<file path="src/rtl/instr_fetch_pkg.sv">
// Shared constants and FSM encodings for the instruction fetch unit.
// FETCH_BOUND_CHECK_EN adds the FAULT state to the encoding.
package instr_fetch_pkg;

  localparam int unsigned INSTR_MEM_SIZE = 128;
  localparam logic [31:0] NOP_INSTR      = 32'h0000_0000;

`ifdef FETCH_BOUND_CHECK_EN
  typedef enum logic [0:0] {
    RUN   = 1'b0,
    FAULT = 1'b1
  } fetch_state_t;
`else
  typedef enum logic [0:0] {
    RUN = 1'b0
  } fetch_state_t;
`endif

  // Sequential successor address, wrapping to 0 at the end of instruction memory.
  function automatic logic [31:0] wrap_add4(input logic [31:0] pc, input logic [31:0] size);
    logic [31:0] sum;
    sum = pc + 32'd4;
    return (sum >= size) ? 32'd0 : sum;
  endfunction

endpackage

</file>
<file path="src/rtl/instr_fetch_pc_reg.sv">
// Program counter register with sequential next-PC and end-of-memory wrap.
module pc_reg
  import instr_fetch_pkg::*;
#(
  parameter logic [31:0] RESET_PC = 32'd0,
  parameter int unsigned IM_SIZE  = INSTR_MEM_SIZE
) (
  input  logic        clk,
  input  logic        rst_n,
  input  logic        advance,
  input  logic        load,
  input  logic [31:0] target,
  output logic [31:0] pc,
  output logic [31:0] next_pc
);

  localparam logic [31:0] IM_BYTES = 32'(IM_SIZE);

  assign next_pc = wrap_add4(pc, IM_BYTES);

  // A load (redirect) outranks a sequential advance.
  always_ff @(posedge clk or negedge rst_n) begin
    if (!rst_n) begin
      pc <= RESET_PC;
    end else if (load) begin
      pc <= target;
    end else if (advance) begin
      pc <= next_pc;
    end
  end

endmodule

</file>
<file path="src/rtl/instr_fetch.sv">
// Instruction fetch stage: PC, IF/ID pipeline register and fetch control FSM.
// Define FETCH_BOUND_CHECK_EN to halt in FAULT on misaligned or out-of-range redirects.
module instr_fetch
  import instr_fetch_pkg::*;
#(
  parameter logic [31:0] RESET_PC = 32'd0,
  parameter int unsigned IM_SIZE  = INSTR_MEM_SIZE
) (
  input  logic        clk,
  input  logic        rst_n,
  input  logic        stall,
  input  logic        redirect_valid,
  input  logic [31:0] redirect_pc,
  output logic [31:0] InstrAddr,
  input  logic [31:0] Instr,
  output logic        ifid_valid,
  output logic [31:0] ifid_instr,
  output logic [31:0] ifid_pc,
  output logic [31:0] ifid_pc_plus4,
  output logic        fetch_fault
);

  localparam logic [31:0] IM_BYTES = 32'(IM_SIZE);

  fetch_state_t state_reg, state_next;
  logic [31:0]  pc, next_pc, target;
  logic         pc_load, pc_advance, ifid_capture, ifid_flush;

`ifdef FETCH_BOUND_CHECK_EN
  logic target_bad;
  assign target      = redirect_pc;
  assign target_bad  = (redirect_pc[1:0] != 2'b00) || (redirect_pc > (IM_BYTES - 32'd4));
  assign fetch_fault = (state_reg == FAULT);
`else
  assign target      = (redirect_pc & ~32'h3) % IM_BYTES;
  assign fetch_fault = 1'b0;
`endif

  pc_reg #(
    .RESET_PC (RESET_PC),
    .IM_SIZE  (IM_SIZE)
  ) u_pc_reg (
    .clk     (clk),
    .rst_n   (rst_n),
    .advance (pc_advance),
    .load    (pc_load),
    .target  (target),
    .pc      (pc),
    .next_pc (next_pc)
  );

  assign InstrAddr = pc;

  always_ff @(posedge clk or negedge rst_n) begin
    if (!rst_n) begin
      state_reg <= RUN;
    end else begin
      state_reg <= state_next;
    end
  end

  // Redirect wins over stall; any state other than RUN freezes everything.
  always_comb begin
    state_next   = state_reg;
    pc_load      = 1'b0;
    pc_advance   = 1'b0;
    ifid_capture = 1'b0;
    ifid_flush   = 1'b0;
    case (state_reg)
      RUN: begin
        if (redirect_valid) begin
          ifid_flush = 1'b1;
`ifdef FETCH_BOUND_CHECK_EN
          if (target_bad) begin
            state_next = FAULT;
          end else begin
            pc_load = 1'b1;
          end
`else
          pc_load = 1'b1;
`endif
        end else if (!stall) begin
          pc_advance   = 1'b1;
          ifid_capture = 1'b1;
        end
      end
      default: ;
    endcase
  end

  always_ff @(posedge clk or negedge rst_n) begin
    if (!rst_n) begin
      ifid_valid    <= 1'b0;
      ifid_instr    <= NOP_INSTR;
      ifid_pc       <= 32'd0;
      ifid_pc_plus4 <= 32'd0;
    end else if (ifid_flush) begin
      ifid_valid <= 1'b0;
      ifid_instr <= NOP_INSTR;
    end else if (ifid_capture) begin
      ifid_valid    <= 1'b1;
      ifid_instr    <= Instr;
      ifid_pc       <= pc;
      ifid_pc_plus4 <= next_pc;
    end
  end

endmodule

</file>
<file path="config.mk">
export PLATFORM = asap7
export DESIGN_NAME = instr_fetch
export DESIGN_NICKNAME = d
export VERILOG_FILES = /design/src/rtl/instr_fetch_pkg.sv /design/src/rtl/instr_fetch_pc_reg.sv /design/src/rtl/instr_fetch.sv
export SDC_FILE = /design/constraint.sdc
export NUM_CORES = 1
export LEC_CHECK = 0
export ABC_AREA = 1
export BUFFER_PORTS_ARGS = -buffer_cell BUFx4_ASAP7_75t_R
export CORE_UTILIZATION = 43
export CORNER = BC
export DETAILED_ROUTE_END_ITERATION = 10
export GPL_TIMING_DRIVEN = 0
export HOLD_SLACK_MARGIN = 2.0
export PLACE_DENSITY = 0.8
export SETUP_SLACK_MARGIN = 40.0
export SYNTH_ARGS = -nofsm -noshare
export SYNTH_HDL_FRONTEND = slang
export SYNTH_SLANG_ARGS = --single-unit
</file>
<file path="constraint.sdc">
# times in ps, capacitances in fF
create_clock -name clk -period 170 [get_ports clk]
set_clock_uncertainty 5 [all_clocks]
set_input_delay 34 -clock clk [delete_from_list [all_inputs] [get_ports clk]]
set_output_delay 34 -clock clk [all_outputs]
set_load 2 [all_outputs]
</file>
* Yosys cells after proc, flatten, opt, wreduce, memory -nomap -nowiden *
Index checks and enable logic that the tools add are counted.
W data, S select, Z words.

word-level totals
  bits of input ports = 68
  logic and storage cells = 20
  register bits = 129
  output and inout bits = 130

cells by class
  $add $sub $neg = 1
  $lt $le $gt $ge = 1
  mux-type cells = 10
  reduce and logical (&&, ||, !) cells = 2
  bitwise operators = 1

operators by type and width
  kind                     number
  $mux W32                 5
  $add A32 B3 Y32 const B  1
  $ge A32 B8 Y1 const B    1
  $mux W1                  5
  $reduce_and A2 Y1        1
  $reduce_bool A2 Y1       1
  $not A1 Y1               1

* Longest topological paths before layout *
Gate-level depths: netlist (run 1).

  word-level depth = 5
  mapped depth = 5
  gate-level depth less buffers = 4

* Modules after synthesis *
A second synthesis (run 1) with hierarchy kept.

unflattened totals
  cells, all modules = 845
  area total of the unflattened synthesis = 112.543 µm²

by module, submodules not included
  module       seq. area each (µm²)  times used  area an instance (µm²)  cells an instance
  instr_fetch  36.771                1           73.031                  520
  pc_reg       12.131                1           39.512                  325

* Worst setup path before layout (run 1) *
No wires, ideal clock.

  path type = reg2reg
  start point = register u_pc_reg.pc[2]
  end point = register ifid_pc_plus4[0]
  required time = 149.6 ps
  path buffers = 0
  arrival = 121.0 ps
  library setup time = 15.4 ps
  setup slack = 28.6 ps
  stages on the path, launching flop included = 5
  period minus slack after synthesis = 141.4 ps
  path through = DFFASRHQNx1 > NOR2x1 > NAND2x1 > OAI21x1 > OAI21x1

between the ends
  longest elaborated chain between the ends = 3

RTL lines
  what                    line                      text
  start, declared         instr_fetch_pc_reg.sv:13  output logic [31:0] pc,
  start signal, assigned  instr_fetch_pc_reg.sv:26  pc <= target;
  start signal, assigned  instr_fetch_pc_reg.sv:28  pc <= next_pc;
  $add A32 B3 Y32         instr_fetch_pkg.sv:22     sum = pc + 32'd4;
  $ge A32 B8 Y1           instr_fetch_pkg.sv:23     return (sum >= size) ? 32'd0 : sum;
  $mux W32                instr_fetch_pkg.sv:23
  end signal, assigned    instr_fetch.sv:104        ifid_pc_plus4 <= next_pc;
  end, declared           instr_fetch.sv:19         output logic [31:0] ifid_pc_plus4,

No other way between the ends.
A chain may end at the register's enable or synchronous reset.

* Worst setup path in the final report (run 1) *
  start point = register u_pc_reg.pc[2]
  end point = output port InstrAddr[2]

RTL lines
  what           line               text
  end, declared  instr_fetch.sv:14  output logic [31:0] InstrAddr,

No word-level cell between the ends.

==> results.yml, run 1 <==
cts:
  path_clk_slew_ps: 38
  cts_root_buf: "BUFx2"
  clock_latency_ps: 43
  cts_buffers: 5
  clockBufferDepth: 2
  htreeDepth: 2
  cts_num_sinks: 54
  cts_tree: "built"
timing:
  drv_slew: 0
  setup_tns_ps: 0
  fin_ws_ps: 10.2
  rsz0062_at_grt: "yes"
  fmax_mhz: 6260
  hold_violations: 0
  post-route-min-period_ps: 160
  post-route-period-util: 0.940
  worstMarginPinSlew_ps: 101
  setup_violations: 0
  max_slew_margin: 0.684
placement:
  dp_hpwl_um: 680
  dp.cells: 575
  portBuffers: 93
  dpl_worst_slack_ps: 19.2
  gp_congestion: 0.526
synthesis:
  synth-seq-area-share: 0.519
  syn-cell-area_um2: 39.4
  ys.flop_type: "DFFASRHQNx1"
  yosysWarnings: 1
  yosysUniqueCellTypes: 22
  synth-seq-cells: 54
  netlist_instances: 284
  synth_top_cell_area_share: 0.519
  yosys.area.top_type: "DFFASRHQNx1"
  async_reset_ff_frac: 1.00
  ys_top_cells_by_area: "DFFASRHQNx1, BUFx2, AO22x1"
  avgSynthCellArea_um2: 0.139
routing:
  finalWirelength_um: 937
  wl_m4_um: 98
  wl_m2_um: 288
  antenna_left: 0
  m3_length_um: 460
  wl_per_cell_um: 1.42
  dr.pass1.iters: 2
  vias: 3280
  drc: 0
  drt_iter0_drc: 54
  drt-vias-per-instance: 4.98
worst_setup_path:
  crit_path_max_fanout: 2
  path_cells: "INVx1 > BUFx4f"
  end_kind: "output pin"
  worstPathRequired_ps: 131
  start_kind: "flip-flop"
  crit_buf_inv: 2
  worst_path_max_delay_cell: "DFFASRHQNx1"
  cp_slowest_stage_delay_ps: 49
  arrival_ps: 121
  crit_type: "flip-flop to output pin"
  crit_family: "flip-flops"
power:
  powerDensity_nw_per_um2: 16600
  irDropWorstVdd_v: 0.00642
  finalPower_mw: 1.08
  power.leakage_nw: 33.0
die:
  start_util: 0.439
  die_w_um: 11.6
  ioPinCount: 198
  coreArea_um2: 89.8
  die_y_um: 11.6
  dieArea_um2: 134
  rows: 35
global_route:
  grtUsageTotal: 0.0819
  grt_pass1_wl_um: 1450
  grt_overflow: 0
  grt_pass1_vias: 3095
  grt_max_degree: 55
final_layout:
  final_net_count: 656
  largest_reg_flops: 32
  final_common_cell: "BUFx2"
  drive_above_1_share: 0.474
  nFillCells: 436
  diodes: 0
  layout_common_cells: "BUFx2, TIELOx1, DFFASRHQNx1, TIEHIx1, INVx1"
  top_register: "ifid_instr"
  final_cells: 659
  syn2layout_area_growth_pct: 65.1
run_status:
  status: "finished clean"
worst_hold_path:
  hp-class: "input port to async pin"
job:
  max_cap_viol_count: 0
-- final timing paths --
path / startpoint / to / slack (ps) / cells past startpoint
min reg2reg: ifid_instr[15] / ifid_instr[15] / 43 / 2
max in group asynchronous: rst_n / ifid_pc[4] / 119 / 2
min in group clk: Instr[5] / ifid_instr[5] / 11 / 3
max reg2reg: u_pc_reg.pc[3] / u_pc_reg.pc[3] / 22 / 5
max: u_pc_reg.pc[2] / InstrAddr[2] / 10 / 2
min: rst_n / ifid_instr[8] / 8 / 2
-- layer usage --
layer | global-route usage | vias up | part of all wire
M2 | 0.162 | 1630 | 0.31
M6 | 0 | 0 | 0
M1 | - | 1279 | -
M3 | 0.167 | 259 | 0.49
M4 | 0.0327 | 112 | 0.10
M7 | 0 | - | 0
M5 | 0.0422 | 0 | 0.094
-- final cells by class --
type | count | area, um^2 | share of cell area
plain buffers | 86 | 6.85 | 0.105
clock buffers | 8 | 0.846 | 0.0130
inverters | 59 | 2.71 | 0.0417
tie cells | 130 | 5.69 | 0.0874
well taps | 70 | 2.04 | 0.0314
flip-flops and latches | 54 | 20.5 | 0.315
repair buffers | 169 | 16.6 | 0.256
multi-input cells | 83 | 9.83 | 0.151
-- stage by stage --
stage               hold WS [ps]  utilization  area (um^2)
finish                      7.59        0.725         65.1
global route                9.29        0.725         65.1
CTS                         2.02        0.699         62.8
detailed placement          33.9        0.632         56.8
global placement            33.4        0.632         56.8
floorplan                   12.1            -         45.2
-- cells by family (layout without fill, tap and decap cells) --
kind of cell / count (synthesis) / in the layout / synth area share
buffers and inverters: 145 / 322 / 0.235
AO/OA/AOI/OAI: 59 / 59 / 0.183
flip-flops: 54 / 54 / 0.519
AND/OR/NAND/NOR: 22 / 22 / 0.0522
other: 2 / 130 / 0.00222
XOR/XNOR: 2 / 2 / 0.00814
-- report_power, final --
| part | total (mW) | internal (mW) | switching [mW] |
|---|---|---|---|
| Clock | 0.258 | 0.114 | 0.144 |
| Sequential | 0.390 | 0.373 | 0.0164 |
| Combinational | 0.430 | 0.233 | 0.197 |
-- repair_timing --
action	4_1_cts	5_1_grt
endpoints found under the setup margin	66	68
setup buffers	29	9
gates resized for setup	63	8
pin swaps	9	5
cloned	0	0
hold endpoints to repair	29	16
hold buffers	22	16
-- synth_stat cells (2+ instances only) --
| cell | instances |
|---|---|
| XOR2x2 | 2 |
| AOI22x1 | 4 |
| DFFASRHQNx1 | 54 |
| BUFx6f | 2 |
| NOR2x1 | 9 |
| AND2x2 | 2 |
| NAND2x1 | 8 |
| AO21x1 | 8 |
| INVx1 | 58 |
| AOI21x1 | 2 |
| AO22x1 | 32 |
| BUFx2 | 82 |
| OAI21x1 | 12 |
No activity file was read; power rests on OpenSTA's default activity.
==> inputs of run 2 (changes only) <==
--- a/config.mk
+++ b/config.mk
@@ -7,13 +7,14 @@
 export LEC_CHECK = 0
 export ABC_AREA = 1
 export BUFFER_PORTS_ARGS = -buffer_cell BUFx4_ASAP7_75t_R
+export CORE_ASPECT_RATIO = 1.75
 export CORE_UTILIZATION = 43
 export CORNER = BC
 export DETAILED_ROUTE_END_ITERATION = 10
 export GPL_TIMING_DRIVEN = 0
-export HOLD_SLACK_MARGIN = 2.0
+export HOLD_SLACK_MARGIN = 6.0
 export PLACE_DENSITY = 0.8
-export SETUP_SLACK_MARGIN = 40.0
+export SETUP_SLACK_MARGIN = 50.0
 export SYNTH_ARGS = -nofsm -noshare
 export SYNTH_HDL_FRONTEND = slang
 export SYNTH_SLANG_ARGS = --single-unit
==> results.yml, run 2 (synthesis gave the netlist of run 1 again) <==
placement:
  dp.cells: 597
  dp_hpwl_um: 729
  portBuffers: 93
  gp_congestion: 0.561
global_route:
  grt_pass1_wl_um: 1590
  grt_max_degree: 55
  grt_pass1_vias: 3368
  grt_overflow: 0
  grtUsageTotal: 0.0925
timing:
  holdWs_ps: 10.8
  setup_tns_ps: 0
  hold_violations: 0
  rsz0062_at_grt: "yes"
  max_slew_margin: 0.619
  post-route-period-util: 0.943
  post-route-min-period_ps: 160
  setup_violations: 0
  worstMarginPinSlew_ps: 122
  fmax_mhz: 6230
  drv_slew: 0
die:
  die_y_um: 14.7
  coreArea_um2: 89.2
  start_util: 0.442
  rows: 46
  dieArea_um2: 135
  die_w_um: 9.24
  ioPinCount: 198
cts:
  cts_buffers: 5
  htreeDepth: 2
  cts_root_buf: "BUFx4"
  clockBufferDepth: 2
  cts_tree: "built"
  clock_latency_ps: 45
  cts_num_sinks: 54
  path_clk_slew_ps: 23
run_status:
  status: "finished clean"
routing:
  vias: 3315
  dr.pass1.iters: 3
  finalWirelength_um: 1020
  antenna_left: 0
  wl_per_cell_um: 1.48
  drt-vias-per-instance: 4.80
  drt_iter0_drc: 28
  drc: 0
final_layout:
  diodes: 0
  syn2layout_area_growth_pct: 70.4
  drive_above_1_share: 0.482
  final_net_count: 665
  final_common_cell: "BUFx2"
  largest_reg_flops: 32
  final_cells: 690
  top_register: "ifid_instr"
  layout_common_cells: "BUFx2, TIELOx1, DFFASRHQNx1, TIEHIx1, INVx1"
worst_setup_path:
  arrival_ps: 121
  worstPathRequired_ps: 131
  cp_slowest_stage_delay_ps: 47
  timing.rr.start: "u_pc_reg.pc[2]"
  r2r_cells: 6
  crit_family: "flip-flops"
  end_kind: "output pin"
  worstReg2RegEnd: "ifid_pc_plus4[6]"
  start_kind: "flip-flop"
  crit_buf_inv: 2
  regToRegSetupSlack_ps: 16
  path_cells: "INVx1 > BUFx4f"
  crit_path_max_fanout: 2
  worst_path_max_delay_cell: "DFFASRHQNx1"
  crit_type: "flip-flop to output pin"
worst_hold_path:
  hp-start: "redirect_pc[5]"
  hold_end: "u_pc_reg.pc[5]"
  holdPathStages: 4
  hp-class: "input port to flip-flop"
power:
  powerDensity_nw_per_um2: 16800
  finalPower_mw: 1.13
  irDropWorstVdd_v: 0.00718
  power.leakage_nw: 34.6
job:
  max_cap_viol_count: 0
run 2: cell types whose count changed in the layout (fill, tap and decap cells not counted):
cell | previous run | this run
BUFx2 | 126 | 117
AND2x2 | 2 | 1
BUFx4 | 39 | 44
AND2x4 | 0 | 1
BUFx4f | 49 | 51
BUFx6f | 7 | 13
BUFx3 | 37 | 42
run 2: cell type report:
type                       instances  area [um^2]
tie                              130         5.69
clock buffer                       8        0.991
sequential                        54         20.5
inverter                          59         2.71
timing repair buffer             178         17.5
tap                               92         2.68
multi-input combinational         83         9.89
fill                             437         22.0
buffer                            86         7.22
run 2: worst max path at each step:
| stage | cells after the start | slack (ps) | start | endpoint |
|---|---|---|---|---|
| 3_5_place_dp | 5 | 16 | stall | u_pc_reg.pc[1] |
| 3_3_place_gp | 5 | 16 | stall | ifid_pc_plus4[1] |
| 5_1_grt | 2 | 7 | u_pc_reg.pc[2] | InstrAddr[2] |
| 2_1_floorplan | 5 | 32 | redirect_valid | ifid_pc_plus4[0] |
| 6_report | 2 | 10 | u_pc_reg.pc[2] | InstrAddr[2] |
| 4_1_cts | 2 | 12 | u_pc_reg.pc[2] | InstrAddr[2] |
run 2: metal layers:
layer | GRT usage | share of wire | wire length [um] | up-vias
M1 | - | - | - | 1297
M2 | 0.167 | 0.31 | 315 | 1672
M3 | 0.199 | 0.51 | 520 | 264
M4 | 0.0421 | 0.12 | 118 | 82
M5 | 0.0440 | 0.067 | 68 | 0
M6 | 0 | 0 | 0 | 0
M7 | 0 | 0 | 0 | -
run 2: timing repair:
| item | 4_1_cts | 5_1_grt |
|---|---|---|
| pin swaps | 8 | 5 |
| hold endpoints to repair | 76 | 4 |
| resized for setup | 67 | 7 |
| hold buffers | 38 | 1 |
| endpoints found under the setup margin | 68 | 69 |
| setup buffers | 29 | 17 |
run 2: where the power goes:
| group | switching, mW | internal, mW | total, mW |
|---|---|---|---|
| Clock | 0.146 | 0.144 | 0.290 |
| Sequential | 0.0168 | 0.373 | 0.390 |
| Combinational | 0.201 | 0.244 | 0.445 |
| Total | 0.363 | 0.762 | 1.13 |
run 2: through the flow:
| stage | utilization | setup WS (ps) | instance area, um^2 |
|---|---|---|---|
| 2_1_floorplan | - | 32.3 | 45.7 |
| 3_3_place_gp | 0.648 | 16.3 | 57.8 |
| 3_5_place_dp | 0.648 | 16.3 | 57.8 |
| 4_1_cts | 0.733 | 11.6 | 65.3 |
| 5_1_grt | 0.753 | 6.86 | 67.2 |
| 6_report | 0.753 | 9.61 | 67.2 |
run 2: worst reg2reg max path, delay by kind of cell, from the launching register on:
kind | cells | stage delay [ps]
flip-flops | 1 | 47
AO/OA/AOI/OAI | 2 | 35
buffers and inverters | 2 | 30
AND/OR/NAND/NOR | 2 | 24
